$ cat config.mk
export PLATFORM = asap7
export DESIGN_NAME = instruction_fetch_stage_flat
export DESIGN_NICKNAME = d
export VERILOG_FILES = /design/src/rtl/instruction_fetch_stage_pkg.sv /design/src/rtl/instruction_fetch_stage_if.sv /design/src/rtl/instruction_fetch_stage_skid_buffer.sv /design/src/rtl/instruction_fetch_stage.sv /design/src/flat_wrapper.sv
export SDC_FILE = /design/constraint.sdc
export NUM_CORES = 1
export LEC_CHECK = 0
export ABC_AREA = 0
export BUFFER_PORTS_ARGS = -buffer_cell BUFx2_ASAP7_75t_R
export CAP_MARGIN = 15
export CORE_MARGIN = 1.5
export CORE_UTILIZATION = 36
export CORNER = TC
export CTS_CLUSTER_DIAMETER = 15
export CTS_CLUSTER_SIZE = 8
export DETAILED_ROUTE_END_ITERATION = 6
export REMOVE_ABC_BUFFERS = 1
export SLEW_MARGIN = 20
export SYNTH_ARGS = -nofsm -noshare
export SYNTH_HDL_FRONTEND = slang
export SYNTH_HIERARCHICAL = 1
export SYNTH_MINIMUM_KEEP_SIZE = 0
export SYNTH_SLANG_ARGS = --single-unit
$ cat constraint.sdc
# times in ps, capacitances in fF
create_clock -name clk -period 300 [get_ports clk]
set_input_delay 45 -clock clk [delete_from_list [all_inputs] [get_ports clk]]
set_output_delay 45 -clock clk [all_outputs]
set_load 0.5 [all_outputs]
$ cat src/rtl/instruction_fetch_stage_pkg.sv
// ============================================================================
// Module : instruction_fetch_stage_pkg
// Purpose: Shared definitions for the instruction fetch stage: FSM state
//          encodings, default reset PC and bubble encoding, and the
//          branch/jump redirect-target helper.
// Ports  : none (package)
// Rev    : 1.0  initial release
// ============================================================================
`default_nettype none

package instruction_fetch_stage_pkg;

  typedef logic [1:0] fetch_state_t;

  localparam fetch_state_t S_RESET = 2'd0;
  localparam fetch_state_t S_REQ   = 2'd1;
  localparam fetch_state_t S_HOLD  = 2'd2;
  localparam fetch_state_t S_DRAIN = 2'd3;

  localparam logic [31:0] c_reset_pc_default  = 32'h0000_0000;
  localparam logic [31:0] c_nop_instr_default = 32'h0000_0000;  // sll $0,$0,0

  // Branch wins over jump. Jumps stay inside the 256 MB region of the
  // instruction currently in IF/ID. The target is always word aligned.
  function automatic logic [31:0] redirect_target(
    input logic        pcsrc,
    input logic [31:0] branch_target,
    input logic [25:0] jump_index,
    input logic [3:0]  pcplus4_hi
  );
    logic [31:0] t;
    t      = pcsrc ? branch_target : {pcplus4_hi, jump_index, 2'b00};
    t[1:0] = 2'b00;
    return t;
  endfunction

endpackage

`default_nettype wire

$ cat src/rtl/instruction_fetch_stage_if.sv
// ============================================================================
// Module : instruction_fetch_stage_if
// Purpose: Bundles the fetch stage's pipeline control, instruction memory
//          handshake and IF/ID outputs.
// Ports  : stall, pcsrc, branch_target, jump, jump_index   (control in)
//          imem_req, imem_addr / imem_ready, imem_data     (memory)
//          if_id_instruction, if_id_pcplus4, if_id_valid, pc (out)
//          modport master = fetch stage, slave = its environment
// Rev    : 1.0  initial release
// ============================================================================
`default_nettype none

interface instruction_fetch_stage_if;
  logic        stall;
  logic        pcsrc;
  logic [31:0] branch_target;
  logic        jump;
  logic [25:0] jump_index;
  logic        imem_req;
  logic [31:0] imem_addr;
  logic        imem_ready;
  logic [31:0] imem_data;
  logic [31:0] if_id_instruction;
  logic [31:0] if_id_pcplus4;
  logic        if_id_valid;
  logic [31:0] pc;

  modport master (
    input  stall, pcsrc, branch_target, jump, jump_index, imem_ready, imem_data,
    output imem_req, imem_addr, if_id_instruction, if_id_pcplus4, if_id_valid, pc
  );

  modport slave (
    output stall, pcsrc, branch_target, jump, jump_index, imem_ready, imem_data,
    input  imem_req, imem_addr, if_id_instruction, if_id_pcplus4, if_id_valid, pc
  );
endinterface

`default_nettype wire

$ cat src/rtl/instruction_fetch_stage_skid_buffer.sv
// ============================================================================
// Module : fetch_skid_buffer
// Purpose: One-entry data+valid register that parks a memory response that
//          arrived while decode was stalled. clear beats load.
// Ports  : clk, rst_n (async, active low), load, clear, d -> q, valid
// Rev    : 1.0  initial release
// ============================================================================
`default_nettype none

module fetch_skid_buffer #(
  parameter int unsigned WIDTH = 32
) (
  input  logic             clk,
  input  logic             rst_n,
  input  logic             load,
  input  logic             clear,
  input  logic [WIDTH-1:0] d,
  output logic [WIDTH-1:0] q,
  output logic             valid
);

  logic [WIDTH-1:0] r_data;
  logic             r_valid;

  always_ff @(posedge clk or negedge rst_n) begin
    if (!rst_n) begin
      r_data  <= '0;
      r_valid <= 1'b0;
    end else if (clear) begin
      r_valid <= 1'b0;
    end else if (load) begin
      r_data  <= d;
      r_valid <= 1'b1;
    end
  end

  assign q     = r_data;
  assign valid = r_valid;

endmodule

`default_nettype wire

$ cat src/rtl/instruction_fetch_stage.sv
// ============================================================================
// Module : instruction_fetch_stage
// Purpose: Owns the PC and the IF/ID register. Issues ready-handshaked reads
//          to instruction memory, applies branch/jump redirects, parks one
//          response in a skid buffer under decode stall and inserts NOP
//          bubbles when no instruction is available.
// Ports  : clk, rst_n (async, active low), bus (instruction_fetch_stage_if
//          master modport)
// Config : BRANCH_DELAY_SLOT_EN - when defined, a redirect leaves IF/ID
//          untouched (delay slot proceeds); otherwise IF/ID is flushed.
// Rev    : 1.0  initial release
// ============================================================================
`default_nettype none

module instruction_fetch_stage
  import instruction_fetch_stage_pkg::*;
#(
  parameter logic [31:0] RESET_PC  = c_reset_pc_default,
  parameter logic [31:0] NOP_INSTR = c_nop_instr_default
) (
  input  logic                      clk,
  input  logic                      rst_n,
  instruction_fetch_stage_if.master bus
);

  fetch_state_t r_state;
  fetch_state_t w_next_state;
  logic [31:0]  r_pc;
  logic [31:0]  r_drain_addr;
  logic [31:0]  r_if_id_instruction;
  logic [31:0]  r_if_id_pcplus4;
  logic         r_if_id_valid;

  logic         w_redirect;
  logic [31:0]  w_target;
  logic [31:0]  w_pc_plus4;
  logic         w_skid_load;
  logic         w_skid_clear;
  logic [31:0]  w_skid_q;
  logic         w_skid_valid;

  assign w_redirect = bus.pcsrc | bus.jump;
  assign w_target   = redirect_target(bus.pcsrc, bus.branch_target,
                                      bus.jump_index, r_if_id_pcplus4[31:28]);
  assign w_pc_plus4 = r_pc + 32'd4;  // wraps modulo 2^32

  // Park the response only if it is not being thrown away by a redirect.
  assign w_skid_load  = (r_state == S_REQ) && bus.imem_ready && bus.stall && !w_redirect;
  assign w_skid_clear = w_redirect || ((r_state == S_HOLD) && !bus.stall);

  fetch_skid_buffer #(.WIDTH(32)) u_skid (
    .clk   (clk),
    .rst_n (rst_n),
    .load  (w_skid_load),
    .clear (w_skid_clear),
    .d     (bus.imem_data),
    .q     (w_skid_q),
    .valid (w_skid_valid)
  );

  // State register
  always_ff @(posedge clk or negedge rst_n) begin
    if (!rst_n) r_state <= S_RESET;
    else        r_state <= w_next_state;
  end

  // Next-state logic
  always_comb begin
    w_next_state = r_state;
    case (r_state)
      S_RESET: w_next_state = S_REQ;
      S_REQ: begin
        if (w_redirect)
          // An unanswered request must complete before the new PC is issued.
          w_next_state = bus.imem_ready ? S_REQ : S_DRAIN;
        else if (bus.imem_ready && bus.stall)
          w_next_state = S_HOLD;
      end
      S_HOLD:  if (w_redirect || !bus.stall) w_next_state = S_REQ;
      S_DRAIN: if (bus.imem_ready) w_next_state = S_REQ;
      default: w_next_state = S_RESET;
    endcase
  end

  // Outputs: while draining, the address of the abandoned request is held.
  always_comb begin
    bus.imem_req  = (r_state == S_REQ) || (r_state == S_DRAIN);
    bus.imem_addr = (r_state == S_DRAIN) ? r_drain_addr : r_pc;
  end

  // PC and IF/ID register. A bubble keeps PCPlus4 and only clears the word
  // and the valid bit.
  always_ff @(posedge clk or negedge rst_n) begin
    if (!rst_n) begin
      r_pc                <= RESET_PC;
      r_drain_addr        <= RESET_PC;
      r_if_id_instruction <= NOP_INSTR;
      r_if_id_pcplus4     <= 32'd0;
      r_if_id_valid       <= 1'b0;
    end else if (w_redirect) begin
      r_pc <= w_target;
      if ((r_state == S_REQ) && !bus.imem_ready) r_drain_addr <= r_pc;
`ifdef BRANCH_DELAY_SLOT_EN
      // IF/ID holds the delay-slot instruction and is left alone.
`else
      r_if_id_instruction <= NOP_INSTR;
      r_if_id_valid       <= 1'b0;
`endif
    end else begin
      case (r_state)
        S_REQ: begin
          if (bus.imem_ready) begin
            if (!bus.stall) begin
              r_if_id_instruction <= bus.imem_data;
              r_if_id_pcplus4     <= w_pc_plus4;
              r_if_id_valid       <= 1'b1;
              r_pc                <= w_pc_plus4;
            end
          end else if (!bus.stall) begin
            r_if_id_instruction <= NOP_INSTR;
            r_if_id_valid       <= 1'b0;
          end
        end
        S_HOLD: begin
          if (!bus.stall) begin
            r_if_id_instruction <= w_skid_q;
            r_if_id_pcplus4     <= w_pc_plus4;
            r_if_id_valid       <= w_skid_valid;
            r_pc                <= w_pc_plus4;
          end
        end
        S_DRAIN: begin
          if (!bus.stall) begin
            r_if_id_instruction <= NOP_INSTR;
            r_if_id_valid       <= 1'b0;
          end
        end
        default: ;
      endcase
    end
  end

  assign bus.pc                = r_pc;
  assign bus.if_id_instruction = r_if_id_instruction;
  assign bus.if_id_pcplus4     = r_if_id_pcplus4;
  assign bus.if_id_valid       = r_if_id_valid;

endmodule

`default_nettype wire

$ cat src/flat_wrapper.sv
// flat-port wrapper written by rule: the top's interface ports become plain ports
module instruction_fetch_stage_flat import instruction_fetch_stage_pkg::*;
#(
  parameter logic [31:0] RESET_PC  = c_reset_pc_default,
  parameter logic [31:0] NOP_INSTR = c_nop_instr_default
)
  (clk, rst_n, bus_stall, bus_pcsrc, bus_branch_target, bus_jump, bus_jump_index, bus_imem_ready, bus_imem_data, bus_imem_req, bus_imem_addr, bus_if_id_instruction, bus_if_id_pcplus4, bus_if_id_valid, bus_pc);
  instruction_fetch_stage_if bus_i ();
  input  logic clk;
  input  logic rst_n;
  input wire logic [$bits(bus_i.stall)-1:0] bus_stall;
  input wire logic [$bits(bus_i.pcsrc)-1:0] bus_pcsrc;
  input wire logic [$bits(bus_i.branch_target)-1:0] bus_branch_target;
  input wire logic [$bits(bus_i.jump)-1:0] bus_jump;
  input wire logic [$bits(bus_i.jump_index)-1:0] bus_jump_index;
  input wire logic [$bits(bus_i.imem_ready)-1:0] bus_imem_ready;
  input wire logic [$bits(bus_i.imem_data)-1:0] bus_imem_data;
  output wire logic [$bits(bus_i.imem_req)-1:0] bus_imem_req;
  output wire logic [$bits(bus_i.imem_addr)-1:0] bus_imem_addr;
  output wire logic [$bits(bus_i.if_id_instruction)-1:0] bus_if_id_instruction;
  output wire logic [$bits(bus_i.if_id_pcplus4)-1:0] bus_if_id_pcplus4;
  output wire logic [$bits(bus_i.if_id_valid)-1:0] bus_if_id_valid;
  output wire logic [$bits(bus_i.pc)-1:0] bus_pc;
  assign bus_i.stall = bus_stall;
  assign bus_i.pcsrc = bus_pcsrc;
  assign bus_i.branch_target = bus_branch_target;
  assign bus_i.jump = bus_jump;
  assign bus_i.jump_index = bus_jump_index;
  assign bus_i.imem_ready = bus_imem_ready;
  assign bus_i.imem_data = bus_imem_data;
  assign bus_imem_req = bus_i.imem_req;
  assign bus_imem_addr = bus_i.imem_addr;
  assign bus_if_id_instruction = bus_i.if_id_instruction;
  assign bus_if_id_pcplus4 = bus_i.if_id_pcplus4;
  assign bus_if_id_valid = bus_i.if_id_valid;
  assign bus_pc = bus_i.pc;
  instruction_fetch_stage #(.RESET_PC(RESET_PC), .NOP_INSTR(NOP_INSTR)) u_core (.clk(clk), .rst_n(rst_n), .bus(bus_i));
endmodule
# After elaboration in Yosys (flattened, before gate mapping)
# Index checks and enable logic that the tools add are counted.
# word_totals
reg_bits,164
input_bits,96
elab_cells,74
# op_classes
n_addsub,1
eq_ne,10
muxes,29
bitwise_logic,3
reduce_logical,23
# op_table
operator,count
32-bit 2-to-1 mux,12
32-bit one-hot mux with 2 select lines,2
32-bit one-hot mux with 3 select lines,1
32-bit by 3-bit adder with 32-bit output (second input constant),1
2-bit 2-to-1 mux,5
3-bit AND reduction,3
2-bit one-hot mux with 4 select lines,1
1-bit 2-to-1 mux,7
1-bit logical AND,6
2-bit != test (second input constant),3
3-bit by 2-bit != test with 1-bit output (second input constant),2
2-bit AND reduction,3
2-bit == test (second input constant),2
4-bit by 3-bit != test with 1-bit output (second input constant),1
2-bit nonzero test,2
4-bit nonzero test,1
1-bit zero test,3
1-bit logical OR,3
3-bit by 1-bit != test with 1-bit output (second input constant),1
1-bit one-hot mux with 3 select lines,1
3-bit nonzero test,1
2-bit by 1-bit == test with 1-bit output (second input constant),1
2-bit zero test,1
1-bit inverter,2
1-bit bitwise OR,1

# Longest topological paths before layout
# logic_depth
word_depth,6
depth_mapped,9
mapped_depth_nobuf,6

# By module
# Netlist, hierarchy kept.
# by_module_without_submodules
module,instances,cells_per_inst,area_each_um2
instruction_fetch_stage,1,770,106.973
fetch_skid_buffer,1,143,21.506

# Least setup slack after synthesis
# OpenSTA, ideal clock, no wires.
# synth_path
kind,reg-to-reg
startpoint,"register u_core.r_pc[6], in the netlist u_core/bus.pc[6]"
endpoint,"register u_core.r_if_id_pcplus4[29], in the netlist u_core/bus.if_id_pcplus4[29]"
setup_time_ps,8.4
arrival_time_ps,320.7
required_ps,291.6
path_slack_ps,-29.1
stages_incl_launch_ff,7
path_buffers,1
period_less_slack_ps,329.1
path_cell_list,DFFASRHQNx1 -> OR5x1 -> BUFx3 -> OR4x2 -> OR4x1 -> OA211x2 -> AO21x2
# synth_between
elab_chain_cells,4
# synth_rtl
item,line_no,text
"start, declared",instruction_fetch_stage.sv:28,logic [31:0] r_pc;
"start signal, assigned",instruction_fetch_stage.sv:101,r_pc <= w_target;
"start signal, assigned",instruction_fetch_stage.sv:117,r_pc <= w_pc_plus4;
"start signal, assigned",instruction_fetch_stage.sv:129,r_pc <= w_pc_plus4;
32-bit by 3-bit adder with 32-bit output *,instruction_fetch_stage.sv:45,assign w_pc_plus4 = r_pc + 32'd4;
32-bit 2-to-1 mux *,"instruction_fetch_stage.sv:113, instruction_fetch_stage.sv:125",
32-bit 2-to-1 mux,instruction_fetch_stage.sv:112,if (bus.imem_ready) begin
32-bit one-hot mux with 2 select lines *,instruction_fetch_stage.sv:110,case (r_state)
"end signal, assigned",instruction_fetch_stage.sv:115,r_if_id_pcplus4 <= w_pc_plus4;
"end signal, assigned",instruction_fetch_stage.sv:127,r_if_id_pcplus4 <= w_pc_plus4;
"end, declared",instruction_fetch_stage.sv:31,logic [31:0] r_if_id_pcplus4;
# Every way passes the cells marked *; elsewhere a longest branch is shown, timed or not. The select of a mux whose other input is x is not followed.
# A chain may end at the register's enable or synchronous reset.

# Worst setup path after layout
# layout_path
startpoint,register u_core.r_state[0]
endpoint,output port bus_imem_addr[29]
# layout_between
elab_chain_cells,2
# layout_rtl
item,line_no,text
"start, declared",instruction_fetch_stage.sv:26,fetch_state_t r_state;
"start signal, assigned",instruction_fetch_stage.sv:64,else r_state <= w_next_state;
2-bit == test,instruction_fetch_stage.sv:88,bus.imem_addr = (r_state == S_DRAIN) ? r_drain_addr : r_pc;
32-bit 2-to-1 mux,instruction_fetch_stage.sv:88,
"end, declared",flat_wrapper.sv:19,output wire logic [$bits(bus_i.imem_addr)-1:0] bus_imem_addr;
# No other way between the ends.

==> results by group <==
CTS
  – Clock Tree Root: BUFx4
  – Later-pin clock latency in the skew report: 86 ps
  – Clock sinks: 158
  – Longest Clk Path Bufs: 2
  – H-tree depth: 4
  – Clock slew at the register clock pins of the worst setup and hold paths: 15 ps
  – CTS buffer count: 17
  – CTS tree: built

Drt
  – Antenna viol nets, final: 0
  – Vias: 10.9k
  – Via density: 6.99
  – # DRC: 0
  – Drt first pass iters: 5
  – M4 wire length: 382 um
  – WL/cell: 2.39 um
  – WL M2: 1390 um
  – Final WL: 3730 um
  – M3 wire len: 1820 um
  – First DRT Iteration DRCs: 284

Setup path
  – CP max stage delay: 62 ps
  – Kind of critical path: flip-flop to primary output
  – Crit. path cell count: 7
  – R2R Path Start: u_core/bus.pc[6]
  – Slowest cell on crit path: DFFASRHQNx1
  – Worst Path Max Fanout: 6
  – R2r setup slk: -15 ps
  – Reg2Reg Depth: 7
  – WP buf/inv: 4
  – Worst-path cell chain: BUFx6f, NOR2x2, BUFx6f, BUFx12f, NAND2x1, OA21x2, BUFx2
  – RR Endpoint: u_core/bus.if_id_pcplus4[26]
  – Worst EP arrival: 288 ps
  – Cell mode on critical path: BUFx6f
  – Top cell family by delay on the critical path: buffers and inverters
  – Worst setup SP type: flip-flop
  – Critical Path Sink Type: primary output
  – CP required: 255 ps

Die
  – # rows: 69
  – Core Area: 351 sq um
  – Die area: 479 sq um
  – Die Y: 21.9 um
  – Initial Util: 0.366
  – Die width: 21.9 um
  – Boundary pin count: 226

Status
  – Failing checks: setup timing
  – Outcome: finished with violations

STA
  – Period minus WS final: 333 ps
  – Final setup TNS: -1006 ps
  – Finish-stage setup viols: 43
  – Clock skew: 5.55 ps
  – Fmax: 3000 MHz
  – Final WS setup: -32.8 ps
  – RSZ-0062 raised after global routing: true
  – Slew headroom: 0.428
  – Max Slew Vio Count: 0
  – Least-Margin Pin Slew: 183 ps
  – Fin. Hold Viols: 0
  – Fin crit share: 1.11

Layout
  – Final core occ: 0.494
  – Area growth syn-to-layout: 35.0%
  – Fill cells: 1,839
  – Number of inserted diodes: 0
  – Register area: 59.9 sq um
  – Most frequent cells in the layout: 285 x BUFx2, 158 x DFFASRHQNx1, 158 x TIEHIx1
  – Commonest non-fill, non-tap cell in the layout: BUFx2
  – Multi-input combinational cell area: 56.6 sq um
  – Nets: 1,508
  – Layout cell share with drive strength beyond 1: 0.439

Placed design
  – DP Worst Slack: -18.0 ps
  – Gpl congestion: 0.554
  – Port-buffer cells: 217
  – Placed wire-length estimate: 2630 um

Hold path
  – Worst Hold Launch: bus_jump_index[8]
  – Hold depth: 4
  – WHS Endpoint: u_core/bus.pc[10]
  – Hold Crit Class: input port to flip-flop

GRT
  – Total grt overflow: 0
  – Largest net degree at the start of global routing: 46
  – Vias in the first global route: 10.0k
  – Total track usage: 0.0928
  – Global-route wire length before repair: 5640 um

Synthesis
  – Yosys warnings: 34
  – Adder-cell share of the synthesized area: 0
  – Main combinational cell family by area after synthesis: compound AO/OA/AOI/OAI gates
  – Sequential share of the synthesized area: 0.466
  – FFs w/ async S/R, synth: 1.00
  – Xor/xnor cell area share of the yosys netlist: 0.0138
  – Syn Inst Count: 913
  – Compound-Gate Fraction of Synth Area: 0.254
  – Synth unique cells: 41
  – Mapped Area: 128 sq um
  – Post-synthesis simple-gate area fraction: 0.164
  – Flops & latches, synth: 158
  – Main synth FF type: DFFASRHQNx1
  – Syn avg cell area: 0.141 sq um

Pwr
  – Pwr dens: 11,000 nW/um^2
  – Worst VDD drop: 3.98 mV
  – Static Leak: 131 nW

Job
  – Max-cap violation count: 0
[timing repair]
| item | 4_1_cts | 5_1_grt |
|---|---|---|
| hold endpoints to repair | 118 | 4 |
| endpoints found under the setup margin | 61 | 64 |
| pin swaps | 25 | 20 |
| hold buffers | 78 | 4 |
| gates cloned | 4 | 1 |
| resized for setup | 38 | 24 |
| setup buffers | 11 | 6 |
[state kept, by name, indices dropped and copies added, names as in the netlist]
register and count:
u_core/r_state 2, u_core/bus.if_id_pcplus4 30, u_core/u_skid/valid 1, u_core/bus.pc 30
u_core/u_skid/q 32, u_core/bus.if_id_instruction 32, u_core/r_drain_addr 30, u_core/bus.if_id_valid 1
[worst reg2reg max path: stages, from the launching register on]
cell	delay, ps
DFFASRHQNx1	61
OR5x1	53
BUFx6f	23
OR4x1	41
BUFx6f	23
OR3x2	44
XNOR2x2	33
AO21x1	18
[cells in the mapped netlist (6+ instances only)]
cell	count	area, sq um
AND2x2	28	2.45
AND3x1	43	3.76
AO21x1	48	4.20
AO21x2	31	3.16
AO221x1	7	1.02
AO32x1	66	7.70
AOI21x1	7	0.816
AOI22x1	12	1.75
BUFx2	73	5.32
BUFx4f	6	0.700
DFFASRHQNx1	158	59.9
INVx1	138	6.04
NAND2x1	78	6.82
NOR2x1	9	0.787
OA211x2	11	1.28
OA21x2	70	7.14
OA222x2	7	1.22
OAI21x1	11	1.28
OR2x2	8	0.700
OR3x1	26	2.27
OR4x1	21	2.14
OR5x1	6	0.700
XNOR2x2	10	1.60
[area by class of cell]
class	count	area share
Tap cell	138	0.0232
Timing Repair Buffer	403	0.197
Clock buffer	26	0.0280
Multi-Input combinational cell	529	0.326
Clock inverter	6	0.00303
Inverter	139	0.0353
Sequential cell	158	0.345
Tie cell	164	0.0414
[cell families (layout without fill, tap and decap cells)]
kind of cell,count (synthesis),in the layout
and+or+nand+nor,229,230
other,3,164
xor gates and xnor gates,11,11
AOI/OAI and AO/OA,288,288
DFF,158,158
buffers and inverters,224,574
[worst max-delay path by stage]
stage                         endpoint              start  slack (ps)
6_report             bus_imem_addr[29]  u_core/r_state[0]         -33
5_1_grt              bus_imem_addr[29]  u_core/r_state[0]         -46
4_1_cts              bus_imem_addr[29]  u_core/r_state[0]         -37
3_5_place_dp         u_core/bus.pc[20]   u_core/bus.pc[6]         -18
3_3_place_gp         u_core/bus.pc[20]   u_core/bus.pc[6]         -16
2_1_floorplan  u_core/r_drain_addr[10]          bus_pcsrc        -219
[per-stage QoR]
stage | instances | total power, mW | area (sq um) | hold WS (ps)
floorplan | 989 | 1.05 | 129 | 23.8
global placement | 1428 | 1.28 | 158 | 58.8
detailed placement | 1428 | 1.28 | 158 | 58.8
CTS | 1553 | 1.91 | 172 | 0.0733
global route | 1563 | 1.98 | 173 | 0.103
finish | 1563 | 1.91 | 173 | 2.88
[where the power goes]
part | internal, mW | switching (mW) | total, mW
clock | 0.337 | 0.242 | 0.579
combinational | 0.349 | 0.287 | 0.636
sequential | 0.624 | 0.0671 | 0.691
[per-layer routing]
| layer | global-route usage | up-vias | share of wire |
|---|---|---|---|
| M5 | 0.0266 | 2 | 0.038 |
| M1 | - | 4002 | - |
| M2 | 0.206 | 6083 | 0.37 |
| M4 | 0.0328 | 138 | 0.10 |
| M7 | 0 | - | 0 |
| M6 | 0 | 0 | 0 |
| M3 | 0.188 | 697 | 0.49 |
Power figures use the tool's default switching activity.
